### src/rtl/hamming_secded_decoder.sv
// Two-stage pipelined extended-Hamming (SECDED) decoder with valid/ready on both
// sides and saturating counters of corrected / uncorrectable results.
// Codeword bit 0 is overall even parity; positions 1..N-1 are standard Hamming with
// parity at powers of two and data packed into the remaining positions, LSB first.
// The P derivation below covers DATA_W up to 1013.
module hamming_secded_decoder #(
    parameter int unsigned DATA_W = 4,
    parameter int unsigned CNT_W  = 16,
    localparam int unsigned P     = (DATA_W <= 1)   ? 2 :
                                    (DATA_W <= 4)   ? 3 :
                                    (DATA_W <= 11)  ? 4 :
                                    (DATA_W <= 26)  ? 5 :
                                    (DATA_W <= 57)  ? 6 :
                                    (DATA_W <= 120) ? 7 :
                                    (DATA_W <= 247) ? 8 :
                                    (DATA_W <= 502) ? 9 : 10,
    localparam int unsigned N     = DATA_W + P + 1,
    localparam int unsigned POS_W = ($clog2(N) > 1) ? $clog2(N) : 1
) (
    input  logic              clk,
    input  logic              rst,
    input  logic              in_valid,
    output logic              in_ready,
    input  logic [N-1:0]      in_code,
    output logic              out_valid,
    input  logic              out_ready,
    output logic [DATA_W-1:0] out_data,
    output logic              out_corrected,
    output logic              out_uncorrectable,
    output logic [POS_W-1:0]  out_err_pos,
    input  logic              clr_cnt,
    output logic [CNT_W-1:0]  cnt_corr,
    output logic [CNT_W-1:0]  cnt_uncorr
);

    // Codeword position holding data bit k (k-th non-power-of-two index in 1..N-1).
    function automatic int unsigned data_pos(input int unsigned k);
        int unsigned cnt = 0;
        int unsigned pos = 0;
        for (int unsigned i = 1; i < N; i++) begin
            if ((i & (i - 1)) != 0) begin
                if (cnt == k) begin
                    pos = i;
                end
                cnt++;
            end
        end
        return pos;
    endfunction

    logic              r_v1;
    logic [N-1:0]      r_code1;
    logic [P-1:0]      r_syn1;
    logic              r_pa1;
    logic              r_v2;
    logic [DATA_W-1:0] r_data2;
    logic              r_corr2;
    logic              r_unc2;
    logic [POS_W-1:0]  r_pos2;
    logic [CNT_W-1:0]  r_cnt_corr;
    logic [CNT_W-1:0]  r_cnt_unc;

    logic              w_adv;
    logic              w_acc;
    logic              w_out_hs;
    logic [P-1:0]      w_syn;
    logic              w_pa;
    logic [N-1:0]      w_fix;
    logic              w_hit;
    logic              w_corr;
    logic              w_unc;
    logic [POS_W-1:0]  w_pos;
    logic [DATA_W-1:0] w_data;

    // Stage 2 can take a new entry when empty or when its result leaves this cycle.
    assign w_adv    = !r_v2 || out_ready;
    assign in_ready = !r_v1 || w_adv;
    assign w_acc    = in_valid && in_ready;
    assign w_out_hs = r_v2 && out_ready;

    // Syndrome is the XOR of the indices of all set bits; pa is overall parity.
    always_comb begin
        w_syn = '0;
        w_pa  = ^in_code;
        for (int unsigned i = 1; i < N; i++) begin
            if (in_code[i]) begin
                w_syn = w_syn ^ P'(i);
            end
        end
    end

    // Classify the stage-1 word, flip the located bit and extract message bits.
    always_comb begin
        w_fix  = r_code1;
        w_hit  = 1'b0;
        w_corr = 1'b0;
        w_unc  = 1'b0;
        w_pos  = '0;
        w_data = '0;
        // A syndrome pointing past the codeword can never come from a single flip.
        for (int unsigned i = 1; i < N; i++) begin
            if (r_syn1 == P'(i)) begin
                w_hit = 1'b1;
            end
        end
        if (r_pa1) begin
            if (r_syn1 == '0) begin
                w_corr = 1'b1;
            end else if (w_hit) begin
                w_corr = 1'b1;
                w_pos  = POS_W'(r_syn1);
                for (int unsigned i = 1; i < N; i++) begin
                    if (r_syn1 == P'(i)) begin
                        w_fix[i] = ~r_code1[i];
                    end
                end
            end else begin
                w_unc = 1'b1;
            end
        end else if (r_syn1 != '0) begin
            w_unc = 1'b1;
        end
        for (int unsigned k = 0; k < DATA_W; k++) begin
            w_data[k] = w_fix[POS_W'(data_pos(k))];
        end
    end

    // Stage 1: capture the accepted codeword with its syndrome and parity.
    always_ff @(posedge clk or posedge rst) begin
        if (rst) begin
            r_v1    <= 1'b0;
            r_code1 <= '0;
            r_syn1  <= '0;
            r_pa1   <= 1'b0;
        end else if (w_acc) begin
            r_v1    <= 1'b1;
            r_code1 <= in_code;
            r_syn1  <= w_syn;
            r_pa1   <= w_pa;
        end else if (w_adv) begin
            r_v1 <= 1'b0;
        end
    end

    // Stage 2: register the decoded result; holds while the sink stalls.
    always_ff @(posedge clk or posedge rst) begin
        if (rst) begin
            r_v2    <= 1'b0;
            r_data2 <= '0;
            r_corr2 <= 1'b0;
            r_unc2  <= 1'b0;
            r_pos2  <= '0;
        end else if (w_adv) begin
            r_v2    <= r_v1;
            r_data2 <= w_data;
            r_corr2 <= w_corr;
            r_unc2  <= w_unc;
            r_pos2  <= w_pos;
        end
    end

    // Saturating statistics counters; clear takes priority over counting.
    always_ff @(posedge clk or posedge rst) begin
        if (rst) begin
            r_cnt_corr <= '0;
            r_cnt_unc  <= '0;
        end else if (clr_cnt) begin
            r_cnt_corr <= '0;
            r_cnt_unc  <= '0;
        end else if (w_out_hs) begin
            if (r_corr2 && (r_cnt_corr != '1)) begin
                r_cnt_corr <= r_cnt_corr + 1'b1;
            end
            if (r_unc2 && (r_cnt_unc != '1)) begin
                r_cnt_unc <= r_cnt_unc + 1'b1;
            end
        end
    end

    assign out_valid         = r_v2;
    assign out_data          = r_data2;
    assign out_corrected     = r_corr2;
    assign out_uncorrectable = r_unc2;
    assign out_err_pos       = r_pos2;
    assign cnt_corr          = r_cnt_corr;
    assign cnt_uncorr        = r_cnt_unc;

endmodule

### config.mk
export PLATFORM = asap7
export DESIGN_NAME = hamming_secded_decoder
export DESIGN_NICKNAME = d
export VERILOG_FILES = /design/src/rtl/hamming_secded_decoder.sv
export SDC_FILE = /design/constraint.sdc
export NUM_CORES = 1
export LEC_CHECK = 0
export BUFFER_PORTS_ARGS = -buffer_cell BUFx2_ASAP7_75t_R
export CAP_MARGIN = 20
export CORE_MARGIN = 3
export CORE_UTILIZATION = 25
export CORNER = WC
export DETAILED_ROUTE_END_ITERATION = 8
export GPL_ROUTABILITY_DRIVEN = 0
export SETUP_SLACK_MARGIN = 15.0
export SLEW_MARGIN = 20
export SYNTH_ARGS = -nofsm -noshare
export SYNTH_HDL_FRONTEND = slang
export SYNTH_SLANG_ARGS = --single-unit
### constraint.sdc
# times in ps, capacitances in fF
create_clock -name clk -period 980 [get_ports clk]
set_clock_uncertainty 5 [all_clocks]
set_input_delay 98 -clock clk [delete_from_list [all_inputs] [get_ports clk]]
set_output_delay 98 -clock clk [all_outputs]
set_load 10 [all_outputs]
# Word level (Yosys, flattened, before mapping)
# Index checks and enable logic that the tools add are counted.
[op_classes]
n_bitwise = 13
mux = 42
addsub = 2
eq_ne = 9
reduce_logical = 17
[ops]
columns = ["op", "count"]
rows = [
  ["16-bit 2-to-1 mux", 6],
  ["16-bit by 1-bit adder with 16-bit output (second input constant)", 2],
  ["16-bit != test (second input constant)", 2],
  ["1-bit 2-to-1 mux", 24],
  ["3-bit 2-to-1 mux", 7],
  ["7-bit 2-to-1 mux", 3],
  ["3-bit equality test (second input constant)", 4],
  ["2-bit nonzero test", 4],
  ["8-bit parity", 1],
  ["1-bit NOT", 7],
  ["3-bit by 2-bit equality test with 1-bit output (second input constant)", 2],
  ["2-bit NOT", 3],
  ["1-bit logical AND", 4],
  ["2-bit 2-to-1 mux", 2],
  ["2-bit AND reduction", 2],
  ["3-bit by 1-bit equality test with 1-bit output (second input constant)", 1],
  ["3-bit logical NOT", 1],
  ["3-bit NOT", 1],
  ["3-bit nonzero test", 1],
  ["1-bit logical NOT", 2],
  ["1-bit logical OR", 2],
  ["1-bit NOT (first input constant)", 2],
]
[word_totals]
regBits = 55
input_bits = 13
output_inout_bits = 43
elab_cells = 94

# Logic depth before layout (Yosys ltp)
# Gate-level depths: netlist (run 1).
[logic_depth]
word_depth = 11
mapped_depth = 8
depth_no_buf = 5

# Worst setup path before layout (run 1)
# Ideal clock, no wire load.
[synth_path]
path_kind = "register to register"
start = "register r_v2 (netlist: out_valid)"
end = "register r_cnt_corr[15] (netlist: cnt_corr[15])"
path_slack_ps = 478.5
t_arrival_ps = 459.1
setup_ps = 37.4
period_less_slack_ps = 501.5
path_buffers = 1
path_stages_with_launch = 7
t_required_ps = 937.6
cell_sequence = "DFFASRHQNx1 INVx1 AND3x1 BUFx2 NAND2x1 OR5x1 AOI21x1"
[synth_via]
elab_chain_len = 3
[synth_rtl]
columns = ["item", "line_no", "rtl"]
rows = [
  ["from (decl)", "55", "logic r_v2;"],
  ["from (signal assigned)", "154", "r_v2 <= r_v1;"],
  ["1-bit logical AND", "79", "assign w_out_hs = r_v2 && out_ready;"],
  ["2-bit nonzero test (no source line)", "--", ""],
  ["2-bit AND reduction (no source line)", "--", ""],
  ["to (signal assigned)", "172", "r_cnt_corr <= r_cnt_corr + 1'b1;"],
  ["to (decl)", "60", "logic [CNT_W-1:0] r_cnt_corr;"],
]
# Every way passes these cells.
# A chain may end at the register's enable or synchronous reset.

# Final worst setup path (run 1)
[layout_path]
start = "register r_cnt_unc[0] (netlist: cnt_uncorr[0])"
end = "register r_cnt_unc[8] (netlist: cnt_uncorr[8])"
[layout_via]
elab_chain_len = 4
elab_cells_between_ends = 8
cone_classes = "add/sub: 1; eq/ne: 1; mux: 3; reduce/logical: 3"
[layout_rtl]
columns = ["item", "line_no", "rtl"]
rows = [
  ["from (decl)", "61", "logic [CNT_W-1:0] r_cnt_unc;"],
  ["from (signal assigned)", "175", "r_cnt_unc <= r_cnt_unc + 1'b1;"],
  ["16-bit by 1-bit adder with 16-bit output or 16-bit != test (tied branches)", "175, 174", ""],
  ["16-bit 2-to-1 mux or 1-bit logical AND (tied branches)", "174", "if (r_unc2 && (r_cnt_unc != '1)) begin"],
  ["16-bit 2-to-1 mux or 2-bit nonzero test (tied branches)", "--", ""],
  ["16-bit 2-to-1 mux or 2-bit AND reduction (tied branches)", "--", ""],
]
# Parallel ways exist; a longest one is shown, timed or not. The select of a mux whose other input is x is not followed.

==> impl_metrics.env, run 1 <==
export IMPL_outcome="completed"
export IMPL_m4_usage=0.0208
export IMPL_r2r_end="cnt_uncorr[8]"
export IMPL_start_util=0.256
export IMPL_routedWlPerCell_um=1.84
export IMPL_critical_path_class="reg -> reg"
export IMPL_top_usage_layer="M2"
export IMPL_hold_path_class="in -> reg"
export IMPL_hpwl_um=723
export IMPL_synth_adder_area_share=0
export IMPL_powerDensity_nw_per_um2=2220
export IMPL_peakVddDrop_mv=0.642
export IMPL_finalCritPeriodShare=0.521
export IMPL_drv_slew=0
export IMPL_slowest_delay_ps=136
export IMPL_timing_critical_path_buf_inv=0
export IMPL_yosysWarningCount=1
export IMPL_synth_area_leader_cell="DFFASRHQNx1"
export IMPL_rows=47
export IMPL_dr_pass1_iters=2
export IMPL_postSynthCellCount=290
export IMPL_power_leakage_nw=533
export IMPL_setup_tns_ps=0
export IMPL_core_area_um2=164
export IMPL_grt_pass1_vias=2619
export IMPL_numCtsBuffers=5
export IMPL_synth_comb_area_leader="simple AND/OR/NAND/NOR gates"
export IMPL_rrSetupSlack_ps=469
export IMPL_cts_tree="done"
export IMPL_clock_root_buffer="BUFx4"
export IMPL_worst_slack_ps=469
export IMPL_layout_nets=404
export IMPL_clkLatencyLatePin_ps=87
export IMPL_finalHoldViolCount=0
export IMPL_synth_avg_cell_area_um2=0.145
export IMPL_track_usage=0.0309
export IMPL_synthToLayoutAreaGrowth_pct=21.5
export IMPL_reg2reg_from="cnt_uncorr[0]"
export IMPL_worst_slew_pin_slew_ps=184
export IMPL_ys_ff_latch=51
export IMPL_grt_max_degree=28
export IMPL_wl_um=893
export IMPL_synth_top_area_share=0.460
export IMPL_cts_max_path_buffers=2
export IMPL_drc=0
export IMPL_synth_flop_cell="DFFASRHQNx1"
export IMPL_start_kind="register"
export IMPL_hold_depth=2
export IMPL_ios=56
export IMPL_max_cap_viol_count=0
export IMPL_ctsHoldBuffers=0
export IMPL_die_w_um=19.0
export IMPL_path_cells="OR5x1, OR3x1, OR4x1, XNOR2x2, AND2x2"
export IMPL_holdPathEnd="cnt_corr[15]"
export IMPL_setup_viol_count_final=0
export IMPL_worstHoldStart="clr_cnt"
export IMPL_reg2reg_depth=5
export IMPL_grt_pass1_wl_mm=1.43
export IMPL_antenna_cells=0
export IMPL_worstPathMaxFanout=10
export IMPL_fillers=749
export IMPL_synthXorXnorAreaFrac=0.111
export IMPL_ys_top_cells_by_count="DFFASRHQNx1, INVx1, XNOR2x2"
export IMPL_cts_sinks=51
export IMPL_drive_above_1_share=0.362
export IMPL_htree_levels=2
export IMPL_max_slew_margin_rel=0.424
export IMPL_postCtsSetupRepairBufs=0
export IMPL_place_ws_ps=473
export IMPL_ctsResizeCount=0
export IMPL_num_vias=2829
export IMPL_end_kind="register"
export IMPL_crit_family="simple AND/OR/NAND/NOR gates"
export IMPL_rsz0062_at_grt="no"
export IMPL_grtUsagem2=0.0657
export IMPL_ant_nets=0
export IMPL_port_buffers=55
export IMPL_hold_ws_ps=34.5
export IMPL_yosysSeqAreaShare=0.460
export IMPL_syn_cell_area_um2=42.0
export IMPL_grt_overflow=0
export IMPL_use_m3=0.0560
export IMPL_period_minus_slack_ps=511
export IMPL_cp_required_ps=1036
export IMPL_die_h_um=19.0
export IMPL_drt_iter0_markers=52
export IMPL_synthSimpleGateAreaFrac=0.222
export IMPL_synth_compound_area_frac=0.121
export IMPL_clkTransAtPathRegs_ps=46
export IMPL_fmax_ghz=1.96
export IMPL_die_area_um2=359
export IMPL_ys_top_cells_by_area="DFFASRHQNx1, XNOR2x2, INVx1, OAI21x1, AND2x2"
export IMPL_viasPerCell=5.82
export IMPL_synthArstFlopShare=1.00
export IMPL_cp_slowest_cell="DFFASRHQNx1"
export IMPL_yosysUniqueCellTypes=26
export IMPL_cp_arrival_ps=567
final cells by class:
cell class              count  area (um^2)  area share
flip-flops and latches     51         19.3       0.379
clock inverters             2        0.233     0.00457
inverters                  51         2.25      0.0440
tie cells                  51         2.23      0.0437
well taps                  94         2.74      0.0537
repair buffers             59         4.46      0.0875
multi-input cells         172         19.1       0.374
clock buffers               6        0.714      0.0140
flip-flops by register name, indices dropped and copies added (netlist names):
name	cells
cnt_uncorr	16
out_valid	1
out_err_pos	3
r_pa1	1
cnt_corr	16
r_syn1	3
r_code1	4
r_v1	1
out_uncorrectable	1
out_data	4
out_corrected	1
placed cells by master (no fill, tap or decap):
master / n
OR2x2: 7
BUFx10: 1
NOR3x1: 6
INVx6: 2
BUFx6f: 2
OR5x2: 2
AND2x2: 18
OAI21x1: 14
NOR2x1: 4
OA21x2: 11
AND5x1: 2
INVx1: 50
XNOR2x2: 23
BUFx2: 56
NAND2x1: 11
TIEHIx1: 51
DFFASRHQNx1: 51
OR4x1: 10
BUFx4: 5
OR3x1: 11
OR5x1: 5
INVx2: 1
BUFx3: 1
AO21x1: 12
AND4x1: 5
AND3x1: 12
AOI21x1: 6
OA211x2: 5
XOR2x2: 6
OR4x2: 2
how the worst max path moves through the flow:
stage / startpoint / end / slack, ps / cells past startpoint
floorplan: out_valid / cnt_corr[15] / 479 / 6
global route: cnt_corr[3] / cnt_corr[14] / 455 / 5
global placement: cnt_uncorr[0] / cnt_uncorr[13] / 477 / 5
CTS: cnt_uncorr[0] / cnt_uncorr[13] / 472 / 5
detailed placement: cnt_uncorr[0] / cnt_uncorr[13] / 473 / 5
finish: cnt_uncorr[0] / cnt_uncorr[8] / 469 / 5
where the power goes:
part / internal [mW] / switching (mW)
logic: 0.0146 / 0.0251
registers: 0.0394 / 0.00489
clock network: 0.0119 / 0.0170
total: 0.0659 / 0.0470
through the flow:
stage          utilization  power [mW]  std cells  instance area (um^2)
2_1_floorplan            -      0.0787        340                  44.2
3_3_place_gp         0.303      0.0858        475                  49.7
3_5_place_dp         0.306      0.0862        478                  50.1
4_1_cts              0.311       0.115        486                  51.0
5_1_grt              0.311       0.119        486                  51.0
6_report             0.311       0.113        486                  51.0
cells by family after synthesis:
group,after synthesis
AND/OR/NAND/NOR,95
buffers and inverters,66
flip-flops,51
AO/OA/AOI/OAI,48
XOR/XNOR,29
other,1
worst register-to-register path, stage by stage (launching register included):
cell	delay, ps
DFFASRHQNx1	136
OR5x1	97
OR3x1	56
OR4x1	102
XNOR2x2	61
AND2x2	29
routing by layer:
layer | vias up | wire [um] | part of all wire
M7 | - | 0 | 0
M6 | 0 | 0 | 0
M5 | 0 | 33 | 0.037
M4 | 30 | 107 | 0.12
M3 | 149 | 403 | 0.45
M2 | 1554 | 349 | 0.39
M1 | 1096 | - | -
Power figures use the tool's default switching activity.
==> run 2, diff against run 1 <==
Clock period 980 ps to 460 ps, I/O delays scaled along.
==> impl_metrics.env, run 2 (synthesis gave the netlist of run 1 again) <==
export IMPL_outcome="completed"
export IMPL_core_area_um2=164
export IMPL_power_frac_seq=0.382
export IMPL_setup_viol_count_final=0
export IMPL_port_buffers=55
export IMPL_worst_slew_pin_slew_ps=128
export IMPL_rsz0062_at_grt="yes"
export IMPL_start_kind="register"
export IMPL_p_clk_frac=0.238
export IMPL_ant_nets=0
export IMPL_wl_m3_um=427
export IMPL_path_cells="OR5x1, OR4x1, BUFx2, AND5x1, XNOR2x2, AND2x2"
export IMPL_peakVddDrop_mv=1.53
export IMPL_viasPerCell=5.63
export IMPL_wl_um=937
export IMPL_max_slew_margin_rel=0.601
export IMPL_grt_overflow=0
export IMPL_dr_pass1_iters=2
export IMPL_clock_root_buffer="BUFx4"
export IMPL_track_usage=0.0322
export IMPL_fillers=813
export IMPL_combPwrFrac=0.380
export IMPL_cts_max_path_buffers=2
export IMPL_finalInstanceArea_um2=55.1
export IMPL_drt_iter0_markers=71
export IMPL_finalNonFillerCells=537
export IMPL_max_cap_viol_count=0
export IMPL_worstPathMaxFanout=4
export IMPL_cts_sinks=51
export IMPL_end_kind="register"
export IMPL_slowest_delay_ps=100
export IMPL_reg2reg_depth=6
export IMPL_wl_m4_um=117
export IMPL_grt_max_degree=34
export IMPL_power_leakage_nw=607
export IMPL_multi_input_area_um2=19.3
export IMPL_final_common_cell="BUFx2"
export IMPL_cp_required_ps=516
export IMPL_htree_levels=2
export IMPL_grt_pass1_wl_mm=1.49
export IMPL_die_w_um=19.0
export IMPL_antenna_cells=0
export IMPL_grt_pass1_vias=2873
export IMPL_placed_cell_area_um2=52.8
export IMPL_cp_slowest_cell="DFFASRHQNx1"
export IMPL_wl_m2_um=367
export IMPL_switching_power_mw=0.103
export IMPL_finalCritPeriodShare=0.963
export IMPL_drive_above_1_share=0.451
export IMPL_die_h_um=19.0
export IMPL_layout_nets=455
export IMPL_synthToLayoutAreaGrowth_pct=31.3
export IMPL_rows=47
export IMPL_final_cell_mix="BUFx2, DFFASRHQNx1, TIEHIx1, INVx1, XNOR2x2"
export IMPL_hpwl_um=770
export IMPL_num_vias=3022
export IMPL_numCtsBuffers=5
export IMPL_die_area_um2=359
export IMPL_fmax_ghz=2.26
export IMPL_p_int_mw=0.138
export IMPL_swShare=0.427
export IMPL_hold_depth=4
export IMPL_start_util=0.256
export IMPL_finalHoldViolCount=0
export IMPL_ios=56
export IMPL_cts_tree="done"
export IMPL_seq_area_um2=19.3
export IMPL_drv_slew=0
export IMPL_drc=0
export IMPL_routedWlPerCell_um=1.74
export IMPL_fin_util=0.337
export IMPL_clkLatencyLatePin_ps=89
export IMPL_clkTransAtPathRegs_ps=50
export IMPL_setup_tns_ps=0
export IMPL_cp_arrival_ps=499
export IMPL_dp_cells=514
export IMPL_critical_path_class="reg -> reg"
export IMPL_period_minus_slack_ps=443
export IMPL_hold_path_class="in -> reg"
export IMPL_powerDensity_nw_per_um2=4380
[run 2: power by group through the flow]
| stage | clock network, mW | logic (mW) | registers (mW) |
|---|---|---|---|
| after floorplan | 0 | 0.0725 | 0.0951 |
| after global placement | 0 | 0.0910 | 0.0948 |
| after detailed placement | 0 | 0.0914 | 0.0950 |
| after CTS | 0.0597 | 0.0929 | 0.0924 |
| after global routing | 0.0637 | 0.0967 | 0.0933 |
| final | 0.0573 | 0.0917 | 0.0923 |
[run 2: layout make-up]
type / count / area share
Clock buffer: 5 / 0.00926
Clock inverter: 3 / 0.0101
Inverter: 51 / 0.0415
Multi-Input combinational cell: 172 / 0.350
Sequential cell: 51 / 0.351
Tap cell: 94 / 0.0497
Tie cell: 51 / 0.0405
Timing Repair Buffer: 110 / 0.148
[run 2: critical path: cells and delay by family, from the launching register on]
| kind | cells | cell delay (ps) |
|---|---|---|
| flip-flops | 1 | 100 |
| XOR/XNOR | 1 | 43 |
| AND/OR/NAND/NOR | 4 | 226 |
| buffers and inverters | 1 | 42 |
[run 2: routing by layer]
layer  vias up  share of wire  global-route usage
M7           -              0                   0
M6           0              0                   0
M5           0          0.027             0.00747
M4          26           0.12              0.0240
M3         126           0.46              0.0591
M2        1672           0.39              0.0671
M1        1198              -                   -
[run 2: worst paths after layout]
path / end / start / slack, ps
min in group asynchronous: out_err_pos[2] / rst / 22
setup / recovery: cnt_corr[13] / cnt_corr[1] / 17
hold / removal: r_v1 / in_valid / 8
hold reg to reg: out_valid / r_v1 / 74
max in group asynchronous: cnt_uncorr[8] / rst / 281
setup reg to reg: cnt_corr[13] / cnt_corr[1] / 17
[run 2: repair_timing]
item,4_1_cts,5_1_grt
pin swaps,1,4
hold endpoints to repair,28,2
setup buffers,2,3
resized for setup,3,1
endpoints found under the setup margin,4,9
hold buffers,8,2
[run 2: through the flow]
stage | hold slack [ps] | power [mW] | worst slack [ps]
after floorplan | 43.9 | 0.168 | -12.5
after global placement | 73.5 | 0.186 | 2.98
after detailed placement | 74.8 | 0.186 | -1.36
after CTS | 2.71 | 0.245 | 11.0
after global routing | 1.48 | 0.254 | 4.85
final | 7.67 | 0.241 | 16.9
